`config.mk`:
```
export PLATFORM = asap7
export DESIGN_NAME = traffic_phase_ctrl
export DESIGN_NICKNAME = d
export VERILOG_FILES = /design/src/rtl/traffic_pkg.sv /design/src/rtl/traffic_phase_ctrl_phase_timer.sv /design/src/rtl/traffic_phase_ctrl.sv
export SDC_FILE = /design/constraint.sdc
export NUM_CORES = 1
export LEC_CHECK = 0
export BUFFER_PORTS_ARGS = -buffer_cell BUFx2_ASAP7_75t_R
export CORE_AREA = 1.2 1.2 7 7.2
export CORNER = BC
export CTS_BUF_LIST = BUFx16f_ASAP7_75t_R
export DETAILED_ROUTE_END_ITERATION = 8
export DIE_AREA = 0 0 8.2 8.4
export PLACE_DENSITY = 0.66
export SLEW_MARGIN = 15
export SYNTH_ARGS = -nofsm -noshare
export SYNTH_HDL_FRONTEND = slang
export SYNTH_SLANG_ARGS = --single-unit
```
`constraint.sdc`:
```
# times in ps, capacitances in fF
create_clock -name clk -period 270 [get_ports clk]
set_input_delay 67.5 -clock clk [delete_from_list [all_inputs] [get_ports clk]]
set_output_delay 67.5 -clock clk [all_outputs]
set_load 5 [all_outputs]
```
`src/rtl/traffic_pkg.sv`:
```
// Shared types for the traffic phase controller: phase encoding,
// lamp bundle and unsigned density compares. Optional macro: NIGHT_FLASH_EN.
package traffic_pkg;

    localparam int DENS_W = 8;

    typedef enum logic [2:0] {
        MAIN_GREEN,
        MAIN_YELLOW,
        ALL_RED_1,
        SIDE_GREEN,
        SIDE_YELLOW,
        ALL_RED_2,
        PED_WALK
`ifdef NIGHT_FLASH_EN
        , FLASH
`endif
    } phase_e;

    typedef struct packed {
        logic mg;
        logic my;
        logic mr;
        logic sg;
        logic sy;
        logic sr;
        logic walk;
    } lamp_t;

    function automatic logic dens_gt(input logic [DENS_W-1:0] a,
                                     input logic [DENS_W-1:0] b);
        return a > b;
    endfunction

    function automatic logic dens_ge(input logic [DENS_W-1:0] a,
                                     input logic [DENS_W-1:0] b);
        return a >= b;
    endfunction

endpackage

```
`src/rtl/traffic_phase_ctrl_phase_timer.sv`:
```
// Saturating elapsed-cycle counter with synchronous clear.
// Counts up from 0 and holds at SAT until cleared.
module phase_timer #(
    parameter int CNT_W = 6,
    parameter logic [CNT_W-1:0] SAT = '1
) (
    input  logic             clk,
    input  logic             reset,
    input  logic             clr,
    output logic [CNT_W-1:0] count
);

    // count up, hold at saturation, clear on reset or request
    always_ff @(posedge clk) begin
        if (reset || clr) begin
            count <= '0;
        end else if (count != SAT) begin
            count <= count + 1'b1;
        end
    end

endmodule

```
`src/rtl/traffic_phase_ctrl.sv`:
```
// Demand-driven main/side traffic controller with latched pedestrian walk.
// Optional macro: NIGHT_FLASH_EN adds nightMode and a flashing-yellow state.
module traffic_phase_ctrl
    import traffic_pkg::*;
#(
    parameter int CNT_W      = 6,
    parameter int SENSOR_W   = 3,
    parameter int GREEN_MIN  = 20,
    parameter int GREEN_MAX  = 48,
    parameter int YELLOW_T   = 4,
    parameter int ALLRED_T   = 2,
    parameter int PED_T      = 10,
    parameter int DEMAND_TH  = 2,
    parameter int FLASH_HALF = 8
) (
    input  logic                clk,
    input  logic                reset,
    input  logic                pedButton,
    input  logic [SENSOR_W-1:0] mainTrafficIn,
    input  logic [SENSOR_W-1:0] sideTrafficIn,
`ifdef NIGHT_FLASH_EN
    input  logic                nightMode,
`endif
    output logic                MG,
    output logic                MY,
    output logic                MR,
    output logic                SG,
    output logic                SY,
    output logic                SR,
    output logic                pedLight,
    output logic [CNT_W-1:0]    phaseCount
);

    if (GREEN_MAX - 1 >= (1 << CNT_W)) begin : g_cnt_chk
        $error("CNT_W too narrow for GREEN_MAX-1");
    end
    if (SENSOR_W > DENS_W) begin : g_sns_chk
        $error("SENSOR_W wider than density compare");
    end
    if (FLASH_HALF < 1 || FLASH_HALF > GREEN_MAX) begin : g_fl_chk
        $error("FLASH_HALF out of range");
    end

    localparam logic [CNT_W-1:0] GMIN_M1 = CNT_W'(GREEN_MIN - 1);
    localparam logic [CNT_W-1:0] GMAX_M1 = CNT_W'(GREEN_MAX - 1);
    localparam logic [CNT_W-1:0] YEL_M1  = CNT_W'(YELLOW_T - 1);
    localparam logic [CNT_W-1:0] AR_M1   = CNT_W'(ALLRED_T - 1);
    localparam logic [CNT_W-1:0] PED_M1  = CNT_W'(PED_T - 1);

    phase_e           state;
    phase_e           next;
    logic [CNT_W-1:0] elapsed;
    logic             ped_req;
    logic             from_ar1;
    logic             night_req;
    logic             flash_wrap;
    logic             timer_clr;
    lamp_t            lamp;

    logic side_dem;
    logic side_any;
    logic main_gt;
    logic at_min;
    logic at_max;
    logic entering_walk;

    assign side_dem = dens_ge(DENS_W'(sideTrafficIn), DENS_W'(DEMAND_TH));
    assign side_any = sideTrafficIn != '0;
    assign main_gt  = dens_gt(DENS_W'(mainTrafficIn), DENS_W'(sideTrafficIn));
    assign at_min   = elapsed >= GMIN_M1;
    assign at_max   = elapsed == GMAX_M1;

    assign entering_walk = (next == PED_WALK) && (state != PED_WALK);

`ifdef NIGHT_FLASH_EN
    localparam logic [CNT_W-1:0] FH_M1 = CNT_W'(FLASH_HALF - 1);
    logic flash_on;

    assign night_req  = nightMode;
    assign flash_wrap = (state == FLASH) && (elapsed == FH_M1);

    // flash phase restarts lit on entry, flips each half-period
    always_ff @(posedge clk) begin
        if (reset || state != FLASH) begin
            flash_on <= 1'b1;
        end else if (flash_wrap) begin
            flash_on <= ~flash_on;
        end
    end
`else
    assign night_req  = 1'b0;
    assign flash_wrap = 1'b0;
`endif

    assign timer_clr = (next != state) || flash_wrap;

    phase_timer #(
        .CNT_W (CNT_W),
        .SAT   (GMAX_M1)
    ) u_timer (
        .clk   (clk),
        .reset (reset),
        .clr   (timer_clr),
        .count (elapsed)
    );

    // phase register plus walk bookkeeping
    always_ff @(posedge clk) begin
        if (reset) begin
            state    <= MAIN_GREEN;
            ped_req  <= 1'b0;
            from_ar1 <= 1'b0;
        end else begin
            state <= next;
            if (entering_walk || (state == PED_WALK && elapsed == '0)) begin
                ped_req <= 1'b0;
            end else if (pedButton) begin
                ped_req <= 1'b1;
            end
            if (entering_walk) begin
                from_ar1 <= (state == ALL_RED_1);
            end
        end
    end

    // next-phase selection
    always_comb begin
        next = state;
        unique case (state)
            MAIN_GREEN: begin
                if (night_req ||
                    (at_min && (side_dem || ped_req)) ||
                    (at_max && (side_any || ped_req))) begin
                    next = MAIN_YELLOW;
                end
            end
            MAIN_YELLOW: begin
                if (elapsed == YEL_M1) next = ALL_RED_1;
            end
            ALL_RED_1: begin
                if (elapsed == AR_M1) begin
`ifdef NIGHT_FLASH_EN
                    if (night_req) next = FLASH;
                    else
`endif
                    if (ped_req) next = PED_WALK;
                    else next = SIDE_GREEN;
                end
            end
            SIDE_GREEN: begin
                if ((at_min && (!side_any || main_gt || ped_req)) ||
                    at_max) begin
                    next = SIDE_YELLOW;
                end
            end
            SIDE_YELLOW: begin
                if (elapsed == YEL_M1) next = ALL_RED_2;
            end
            ALL_RED_2: begin
                if (elapsed == AR_M1) begin
                    next = ped_req ? PED_WALK : MAIN_GREEN;
                end
            end
            PED_WALK: begin
                if (elapsed == PED_M1) begin
                    next = (side_any && from_ar1) ? SIDE_GREEN : MAIN_GREEN;
                end
            end
`ifdef NIGHT_FLASH_EN
            FLASH: begin
                if (!night_req) next = ALL_RED_2;
            end
`endif
            default: next = MAIN_GREEN;
        endcase
    end

    // Moore lamp decode from the phase register
    always_comb begin
        lamp = '0;
        unique case (state)
            MAIN_GREEN:  begin lamp.mg = 1'b1; lamp.sr = 1'b1; end
            MAIN_YELLOW: begin lamp.my = 1'b1; lamp.sr = 1'b1; end
            ALL_RED_1:   begin lamp.mr = 1'b1; lamp.sr = 1'b1; end
            SIDE_GREEN:  begin lamp.mr = 1'b1; lamp.sg = 1'b1; end
            SIDE_YELLOW: begin lamp.mr = 1'b1; lamp.sy = 1'b1; end
            ALL_RED_2:   begin lamp.mr = 1'b1; lamp.sr = 1'b1; end
            PED_WALK: begin
                lamp.mr   = 1'b1;
                lamp.sr   = 1'b1;
                lamp.walk = 1'b1;
            end
`ifdef NIGHT_FLASH_EN
            FLASH: begin
                lamp.my = flash_on;
                lamp.sr = flash_on;
            end
`endif
            default:     begin lamp.mg = 1'b1; lamp.sr = 1'b1; end
        endcase
    end

    assign MG         = lamp.mg;
    assign MY         = lamp.my;
    assign MR         = lamp.mr;
    assign SG         = lamp.sg;
    assign SY         = lamp.sy;
    assign SR         = lamp.sr;
    assign pedLight   = lamp.walk;
    assign phaseCount = elapsed;

endmodule

```
==> results.py, run 1 <==
metrics = {
    "cells_and_area": {
        "nFillCells": 181,
        "final_core_util_pct": 54.1,
        "num_antenna_cells": 0,
        "layout.nets": 158,
        "drive_gt1_share_pct": 37.8,
        "final_area_um2": 17.6,
        "syn_to_final_growth_pct": 23.0,
    },
    "logic_synthesis": {
        "syn_inst": 127,
        "synth_area_per_cell_um2": 0.113,
        "yosysMostFrequentCell": "INVx1",
        "ys_warn_count": 1,
        "synthFlopType": "DFFHQNx1",
        "ys_ff_latch": 11,
        "ys_async_sr_fraction_pct": 0,
        "netlist.area_leader.share_pct": 22.4,
        "synth_commonest_cells": "INVx1, AND3x1, DFFHQNx1",
        "synth.distinct_cells": 33,
        "synthesis.area_um2": 14.3,
        "synth_area_leaders": "DFFHQNx1, AND3x1, AND2x2",
        "syn-num-nets": 136,
        "yosys.area.top_type": "DFFHQNx1",
        "ys_seq_area_share_pct": 22.4,
    },
    "sta": {
        "setup-tns-final_ps": 0,
        "min_period_ps": 242,
        "setup_viol": 0,
        "worst_hold_slack_ps": 40.9,
        "hold_violations": 0,
        "clock.fmax_ghz": 4.13,
        "rsz0062_at_grt": "false",
        "worstMarginPinSlew_ps": 69.2,
        "period_share_pct": 89.6,
        "report.final.slew_viol_count": 0,
        "slew_headroom_pct": 78.4,
        "clock_skew_ps": 1.21,
    },
    "hold_path": {
        "hp-start": "from_ar1$_SDFFE_PP0P_",
        "min_path_type": "reg2reg",
        "hold_end": "from_ar1$_SDFFE_PP0P_",
        "hold_depth": 1,
    },
    "power_and_ir_drop": {
        "finalPower_w": 0.000231,
        "combPwrFrac_pct": 14.4,
        "p_per_area_nw_per_um2": 13200,
        "p_switching_w": 0.0000491,
        "p_leak_nw": 12.0,
        "peakVddDrop_mv": 5.12,
        "p_clk_share_pct": 57.1,
        "sw_frac_of_total_pct": 21.2,
        "seq_power_share_pct": 28.5,
        "p_int_w": 0.000182,
    },
    "routing": {
        "ant_nets": 0,
        "drt_pass1_iterations": 4,
        "vias": 1223,
        "viasPerCell": 6.44,
        "post_drt_wl_per_cell_um": 1.63,
        "drc": 0,
        "drt_wl_total_um": 309,
        "drt-initial-drc-count": 14,
    },
    "cts": {
        "ctsHoldBuffers": 0,
        "post-cts-setup-buffer-count": 0,
        "numCtsBuffers": 3,
        "h-tree-depth": 1,
        "cts-root-buf": "BUFx16f",
        "cts_buffer_depth": 2,
        "cts_tree": "built",
        "cts.sinks": 11,
        "cts_resized": 0,
        "insertion_delay_ps": 27,
        "clk_pin_slew_ps": 7,
    },
    "critical_path": {
        "cp-end-kind": "flip-flop",
        "timing.rr.end": "from_ar1$_SDFFE_PP0P_",
        "crit_type": "reg2reg",
        "r2r_slack_ps": 28,
        "ff2ff_path_depth": 7,
        "crit_path_start_kind": "flip-flop",
        "crit_required_ps": 286,
        "cp_max_fo": 5,
        "arrival_ps": 258,
        "regToRegStartpoint": "u_timer.count[1]$_SDFFE_PP0P_",
    },
    "global_routing": {
        "grt_pass1_vias": 1168,
        "grt_util_all_layers_pct": 5.66,
        "grt-ovfl-total": 0,
        "grt_pass1_wl_um": 506,
        "grt_max_degree": 12,
    },
    "placed_design": {
        "portBuffers": 21,
        "gp_congestion": 0.473,
        "hpwl_um": 252,
        "postPlaceCellArea_um2": 16.6,
    },
    "floorplan": {
        "rows": 21,
        "core-area_um2": 32.5,
        "io_pins": 22,
        "die_w_um": 8.20,
        "die-height_um": 8.40,
        "start_util_pct": 44.0,
        "die-area_um2": 68.9,
    },
    "flow_run": {
        "cap_violations": 0,
    },
    "outcome": {
        "outcome": "complete, no violations",
    },
}
worst max-delay path by stage:
stage | from | to | slack [ps] | cells after the start
floorplan | u_timer.count[3]$_SDFFE_PP0P_ | u_timer.count[1]$_SDFFE_PP0P_ | 29 | 8
global placement | sideTrafficIn[2] | u_timer.count[1]$_SDFFE_PP0P_ | 21 | 8
detailed placement | sideTrafficIn[2] | u_timer.count[1]$_SDFFE_PP0P_ | 18 | 8
CTS | u_timer.count[1]$_SDFFE_PP0P_ | from_ar1$_SDFFE_PP0P_ | 28 | 7
global route | u_timer.count[1]$_SDFFE_PP0P_ | from_ar1$_SDFFE_PP0P_ | 22 | 7
finish | u_timer.count[1]$_SDFFE_PP0P_ | from_ar1$_SDFFE_PP0P_ | 28 | 7
routing by layer:
| layer | global-route usage, % | wire, um |
|---|---|---|
| M2 | 12.3 | 120 |
| M3 | 11.9 | 150 |
| M4 | 1.25 | 25 |
| M5 | 2.09 | 11 |
| M6 | 0 | 0 |
| M7 | 0 | 0 |
power by group through the flow:
stage               Combinational [W]  Clock [W]  Sequential (W)
global route                0.0000350   0.000135       0.0000660
floorplan                   0.0000277          0       0.0000663
finish                      0.0000334   0.000132       0.0000659
CTS                         0.0000334   0.000133       0.0000659
detailed placement          0.0000333          0       0.0000669
global placement            0.0000332          0       0.0000669
final cells by class:
cell class	instances	area (um^2)	share of cell area [%]
multi-input combinational	89	9.37	53.4
sequential	11	3.21	18.3
timing repair buffer	26	1.97	11.2
tap	42	1.22	6.97
clock buffer	3	0.962	5.48
inverter	18	0.787	4.48
clock inverter	1	0.0437	0.249
cells in the final DEF, fill, tap and decap left out, types with 2 or more instances in the layout:
master	n
BUFx2	21
INVx1	19
AND3x1	16
DFFHQNx1	11
AND2x2	10
NOR2x1	8
NAND2x1	7
AO21x1	5
AND4x1	5
BUFx3	5
OA211x2	4
OR3x1	3
OA21x2	3
XNOR2x2	3
BUFx16f	3
OAI22x1	2
AO32x1	2
OR5x1	2
AOI21x1	2
OR4x1	2
AOI211x1	2
AO21x2	2
metrics by stage:
stage,std cells,setup slack [ps]
2_1_floorplan,127,29.0
3_3_place_gp,186,21.3
3_5_place_dp,186,18.1
4_1_cts,190,28.5
5_1_grt,190,21.6
6_report,190,28.0
cells by family (layout without fill, tap and decap cells):
| family | after synthesis | after routing | share of synthesized area (%) |
|---|---|---|---|
| compound gates | 27 | 27 | 23.5 |
| xor+xnor | 4 | 4 | 4.49 |
| buf+inv | 27 | 48 | 11.9 |
| simple gates | 58 | 58 | 37.7 |
| flops | 11 | 11 | 22.4 |
worst max-delay path, cell delays in order (launching register included):
cell and delay (ps):
DFFHQNx1 45, OR4x2 41, OR3x2 31, OA211x2 33, OR2x2 18, AO21x2 19, OR4x1 31, AOI211x1 12
state kept, by name, summed over array words and instances (netlist names):
name and flops:
u_timer.count 6, from_ar1 1, ped_req 1, state 3
Note: power is estimated with default switching activity, not from simulation.
==> inputs of run 2 (changes only) <==
BUFFER_PORTS_ARGS = -buffer_cell BUFx3_ASAP7_75t_R   (was -buffer_cell BUFx2_ASAP7_75t_R)
==> results.py, run 2 (synthesis gave the netlist of run 1 again) <==
metrics = {
    "cells_and_area": {
        "nFillCells": 174,
        "largest_reg_flops": 6,
        "reg.largest.list": "u_timer.count: 6 flops, state: 3 flops",
        "mostFrequentLayoutCell": "BUFx3",
        "final_core_util_pct": 55.3,
        "num_antenna_cells": 0,
        "largest_register": "u_timer.count",
        "drive_gt1_share_pct": 38.3,
        "final_cell_mix": "BUFx3, INVx1, AND3x1, DFFHQNx1, AND2x2",
        "syn_to_final_growth_pct": 25.7,
        "layout.nets": 159,
    },
    "global_routing": {
        "grt_pass1_wl_um": 514,
        "grt_pass1_vias": 1152,
        "grt_max_degree": 12,
        "grt-ovfl-total": 0,
        "grt_util_all_layers_pct": 5.81,
    },
    "placed_design": {
        "hpwl_um": 246,
        "gp_congestion": 0.484,
        "dp_slack_ps": 20.2,
        "portBuffers": 21,
    },
    "power_and_ir_drop": {
        "peakVddDrop_mv": 6.46,
        "finalPower_w": 0.000234,
        "p_leak_nw": 12.8,
        "p_per_area_nw_per_um2": 13000,
    },
    "flow_run": {
        "cap_violations": 0,
    },
    "critical_path": {
        "cp-end-kind": "output pin",
        "cp_max_fo": 11,
        "arrival_ps": 172,
        "crit_type": "reg2out",
        "crit_required_ps": 203,
        "crit_path_start_kind": "flip-flop",
    },
    "cts": {
        "cts-root-buf": "BUFx16f",
        "insertion_delay_ps": 27,
        "cts_tree": "built",
        "post-cts-setup-buffer-count": 0,
        "cts_buffer_depth": 2,
        "cts_resized": 0,
        "ctsHoldBuffers": 0,
        "cts.sinks": 11,
        "h-tree-depth": 1,
        "clk_pin_slew_ps": 7,
        "numCtsBuffers": 3,
    },
    "sta": {
        "clock_skew_ps": 1.05,
        "setup-tns-final_ps": 0,
        "hold_violations": 0,
        "setup_slack_ps": 30.5,
        "min_period_ps": 239,
        "slew_headroom_pct": 78.2,
        "rsz0062_at_grt": "false",
        "period_share_pct": 88.7,
        "worst_hold_slack_ps": 41.4,
        "worstMarginPinSlew_ps": 69.8,
        "report.final.slew_viol_count": 0,
        "clock.fmax_ghz": 4.18,
        "setup_viol": 0,
    },
    "floorplan": {
        "io_pins": 22,
        "core-area_um2": 32.5,
        "die-area_um2": 68.9,
        "rows": 21,
        "die-height_um": 8.40,
        "die_w_um": 8.20,
        "start_util_pct": 44.0,
    },
    "routing": {
        "wl_m3_um": 154,
        "drt-initial-drc-count": 42,
        "wl_m4_um": 30,
        "ant_nets": 0,
        "drc": 0,
        "drt_wl_total_um": 318,
        "drt_pass1_iterations": 3,
        "post_drt_wl_per_cell_um": 1.66,
        "viasPerCell": 6.41,
        "vias": 1225,
        "wl_m2_um": 123,
    },
    "outcome": {
        "outcome": "complete, no violations",
    },
    "hold_path": {
        "min_path_type": "reg2reg",
    },
}
## run 2: cell type report
class	instances	area [um^2]	area share, %
timing repair buffer	27	2.36	13.1
clock buffer	3	0.962	5.36
multi-input combinational	89	9.37	52.2
inverter	18	0.787	4.38
tap	42	1.22	6.82
clock inverter	1	0.0437	0.244
sequential	11	3.21	17.9
## run 2: worst paths after layout
check,startpoint,to,slack [ps],cells after the start
hold / removal,from_ar1$_SDFFE_PP0P_,from_ar1$_SDFFE_PP0P_,41,1
setup reg to reg,u_timer.count[2]$_SDFFE_PP0P_,u_timer.count[1]$_SDFFE_PP0P_,31,8
setup / recovery,state[1]$_SDFF_PP0_,MG,31,4
hold reg to reg,from_ar1$_SDFFE_PP0P_,from_ar1$_SDFFE_PP0P_,41,1
## run 2: per-stage QoR
stage                     cells  area, um^2
after CTS                   191        18.0
final                       191        18.0
after global placement      187        17.0
after floorplan             127        14.3
after global routing        191        18.0
after detailed placement    187        17.0
## run 2: report_power, final
part | internal [W] | switching, W
Clock | 0.000102 | 0.0000309
Sequential | 0.0000642 | 0.00000137
Combinational | 0.0000175 | 0.0000178
Total | 0.000184 | 0.0000501
## run 2: metal layers
metal	vias up	track usage, %	part of all wire, %
M1	488	-	-
M2	637	12.2	39
M3	87	11.6	48
M4	13	2.62	9.4
M5	0	1.96	3.1
M6	0	0	0
M7	-	0	0
## run 2: critical path: stages, from the launching register on
cell and delay (ps):
DFFHQNx1 63, NOR2x1 24, AND2x2 22, AO21x1 17
BUFx3 17
==> inputs of run 3 (changes only) <==
ABC_AREA = 1   (was unset)
CORE_AREA = 1.2 1.2 7.9 8.1   (was 1.2 1.2 7 7.2)
DIE_AREA = 0 0 9.1 9.3   (was 0 0 8.2 8.4)
PLACE_DENSITY = 0.65   (was 0.66)
==> results.py, run 3 <==
metrics = {
    "logic_synthesis": {
        "synthesis.area_um2": 19.3,
        "yosysMostFrequentCell": "NOR2x1",
        "synth.distinct_cells": 30,
        "synth_area_per_cell_um2": 0.132,
        "synth_commonest_cells": "NOR2x1, INVx1, NAND2x1",
        "ys_ff_latch": 11,
        "syn_inst": 146,
        "ys_async_sr_fraction_pct": 0,
        "yosys.area.top_type": "DFFHQNx1",
        "ys_warn_count": 1,
        "synth_area_leaders": "DFFHQNx1, NAND2x2, NOR2x1",
        "synthFlopType": "DFFHQNx1",
        "ys_seq_area_share_pct": 16.6,
        "netlist.area_leader.share_pct": 16.6,
        "syn-num-nets": 155,
    },
    "floorplan": {
        "die_w_um": 9.10,
        "die-area_um2": 84.6,
        "die-height_um": 9.30,
        "io_pins": 22,
        "core-area_um2": 44.8,
        "start_util_pct": 43.0,
        "rows": 25,
    },
    "sta": {
        "setup_viol": 0,
        "slew_headroom_pct": 72.4,
        "setup-tns-final_ps": 0,
        "min_period_ps": 255,
        "period_share_pct": 94.4,
        "clock.fmax_ghz": 3.92,
        "rsz0062_at_grt": "false",
        "hold_violations": 0,
        "clock_skew_ps": 0.958,
        "report.final.slew_viol_count": 0,
        "setup_slack_ps": 15.2,
        "worstMarginPinSlew_ps": 88.4,
    },
    "routing": {
        "viasPerCell": 5.40,
        "drt-initial-drc-count": 1,
        "drc": 0,
        "post_drt_wl_per_cell_um": 1.48,
        "drt_pass1_iterations": 2,
        "vias": 1193,
        "ant_nets": 0,
        "drt_wl_total_um": 326,
    },
    "cells_and_area": {
        "largest_reg_flops": 6,
        "num_antenna_cells": 0,
        "final_core_util_pct": 51.7,
        "drive_gt1_share_pct": 45.0,
        "largest_register": "u_timer.count",
        "syn_to_final_growth_pct": 20.2,
        "reg.largest.list": "u_timer.count: 6 flops, state: 3 flops",
        "layout.nets": 181,
        "mostFrequentLayoutCell": "BUFx3",
        "final_cell_mix": "BUFx3, NOR2x1, INVx1, NAND2x1, NAND2x2",
    },
    "cts": {
        "cts-root-buf": "BUFx16f",
        "cts_buffer_depth": 2,
        "ctsHoldBuffers": 0,
        "cts_tree": "built",
        "clk_pin_slew_ps": 6,
        "post-cts-setup-buffer-count": 0,
        "numCtsBuffers": 3,
        "h-tree-depth": 1,
        "insertion_delay_ps": 27,
        "cts_resized": 0,
        "cts.sinks": 11,
    },
    "critical_path": {
        "cp_max_fo": 7,
        "crit_path_start_kind": "flip-flop",
        "crit_type": "reg2out",
        "crit_required_ps": 203,
        "arrival_ps": 187,
        "cp-end-kind": "output pin",
    },
    "global_routing": {
        "grt_util_all_layers_pct": 5.21,
        "grt_max_degree": 8,
        "grtUsagem3_pct": 11.2,
        "grt_util_m4_pct": 1.75,
        "grt_pass1_wl_um": 554,
        "grt.busiest_layer": "M3",
        "grt-ovfl-total": 0,
        "grtUsagem2_pct": 10.1,
        "grt_pass1_vias": 1257,
    },
    "power_and_ir_drop": {
        "p_leak_nw": 15.9,
        "peakVddDrop_mv": 2.89,
        "p_per_area_nw_per_um2": 10100,
    },
    "placed_design": {
        "dp_slack_ps": 34.3,
        "portBuffers": 21,
        "hpwl_um": 300,
        "gp_congestion": 0.471,
    },
    "flow_run": {
        "cap_violations": 0,
    },
    "outcome": {
        "outcome": "complete, no violations",
    },
    "hold_path": {
        "min_path_type": "reg2reg",
    },
}
==> run 3: cell count changes in the layout (fill, tap and decap cells not counted), moves of 4 or more <==
cell	delta
AOI21x1	+6
AND4x1	-5
OAI21x1	+5
NAND3x1	+6
NOR2x1	+9
INVx2	+5
AND2x2	-4
INVx1	-4
AND3x1	-15
NOR3x1	+9
NAND2x2	+12
NAND3x2	+4
NAND2x1	+7
NOR2x2	+7
==> run 3: metal layers <==
metal / routed length [um] / part of all wire, %
M2: 115 / 35
M3: 173 / 53
M4: 21 / 6.4
M5: 14 / 4.3
M6: 0 / 0
M7: 0 / 0
==> run 3: final cells by class <==
class,count,area (um^2)
multi-input cells,108,14.0
clock inverters,1,0.0437
clock buffers,3,0.962
well taps,50,1.46
repair buffers,24,2.10
flip-flops and latches,11,3.21
inverters,24,1.43
fillers,240,21.7
==> run 3: critical path, stage by stage, from the launching register on <==
cell      delay [ps]
DFFHQNx1          71
NOR2x1            28
AND2x2            24
INVx1             12
NAND2x1            8
BUFx3             17
==> run 3: metrics by stage <==
stage	cells	area, um^2	total power [W]	hold slack (ps)
floorplan	146	19.3	0.0000943	40.1
global placement	217	22.2	0.000103	41.7
detailed placement	217	22.2	0.000104	41.4
CTS	221	23.2	0.000235	41.7
global route	221	23.2	0.000239	44.3
finish	221	23.2	0.000234	41.6
==> run 3: logic make-up (layout without fill, tap and decap cells) <==
family	Yosys count	count (layout)	synth area share (%)
AND/OR/NAND/NOR	83	83	57.1
flip-flops	11	11	16.6
buffers and inverters	27	52	10.9
AO/OA/AOI/OAI	23	23	13.8
XOR/XNOR	2	2	1.66
==> run 3: final timing paths <==
path | from | endpoint | slack, ps | depth (start not counted)
hold / removal | from_ar1$_SDFFE_PP0P_ | from_ar1$_SDFFE_PP0P_ | 42 | 1
hold reg to reg | from_ar1$_SDFFE_PP0P_ | from_ar1$_SDFFE_PP0P_ | 42 | 1
setup reg to reg | state[0]$_SDFF_PP0_ | u_timer.count[4]$_SDFFE_PP0P_ | 38 | 9
setup / recovery | state[0]$_SDFF_PP0_ | MG | 15 | 5
==> run 3: power breakdown <==
group          switching (W)  leakage [nW]  internal [W]  total (W)
sequential        0.00000379          1.79     0.0000644  0.0000681
clock              0.0000297         0.995      0.000102   0.000132
combinational      0.0000207          13.1     0.0000137  0.0000344
total              0.0000541          15.9      0.000180   0.000234
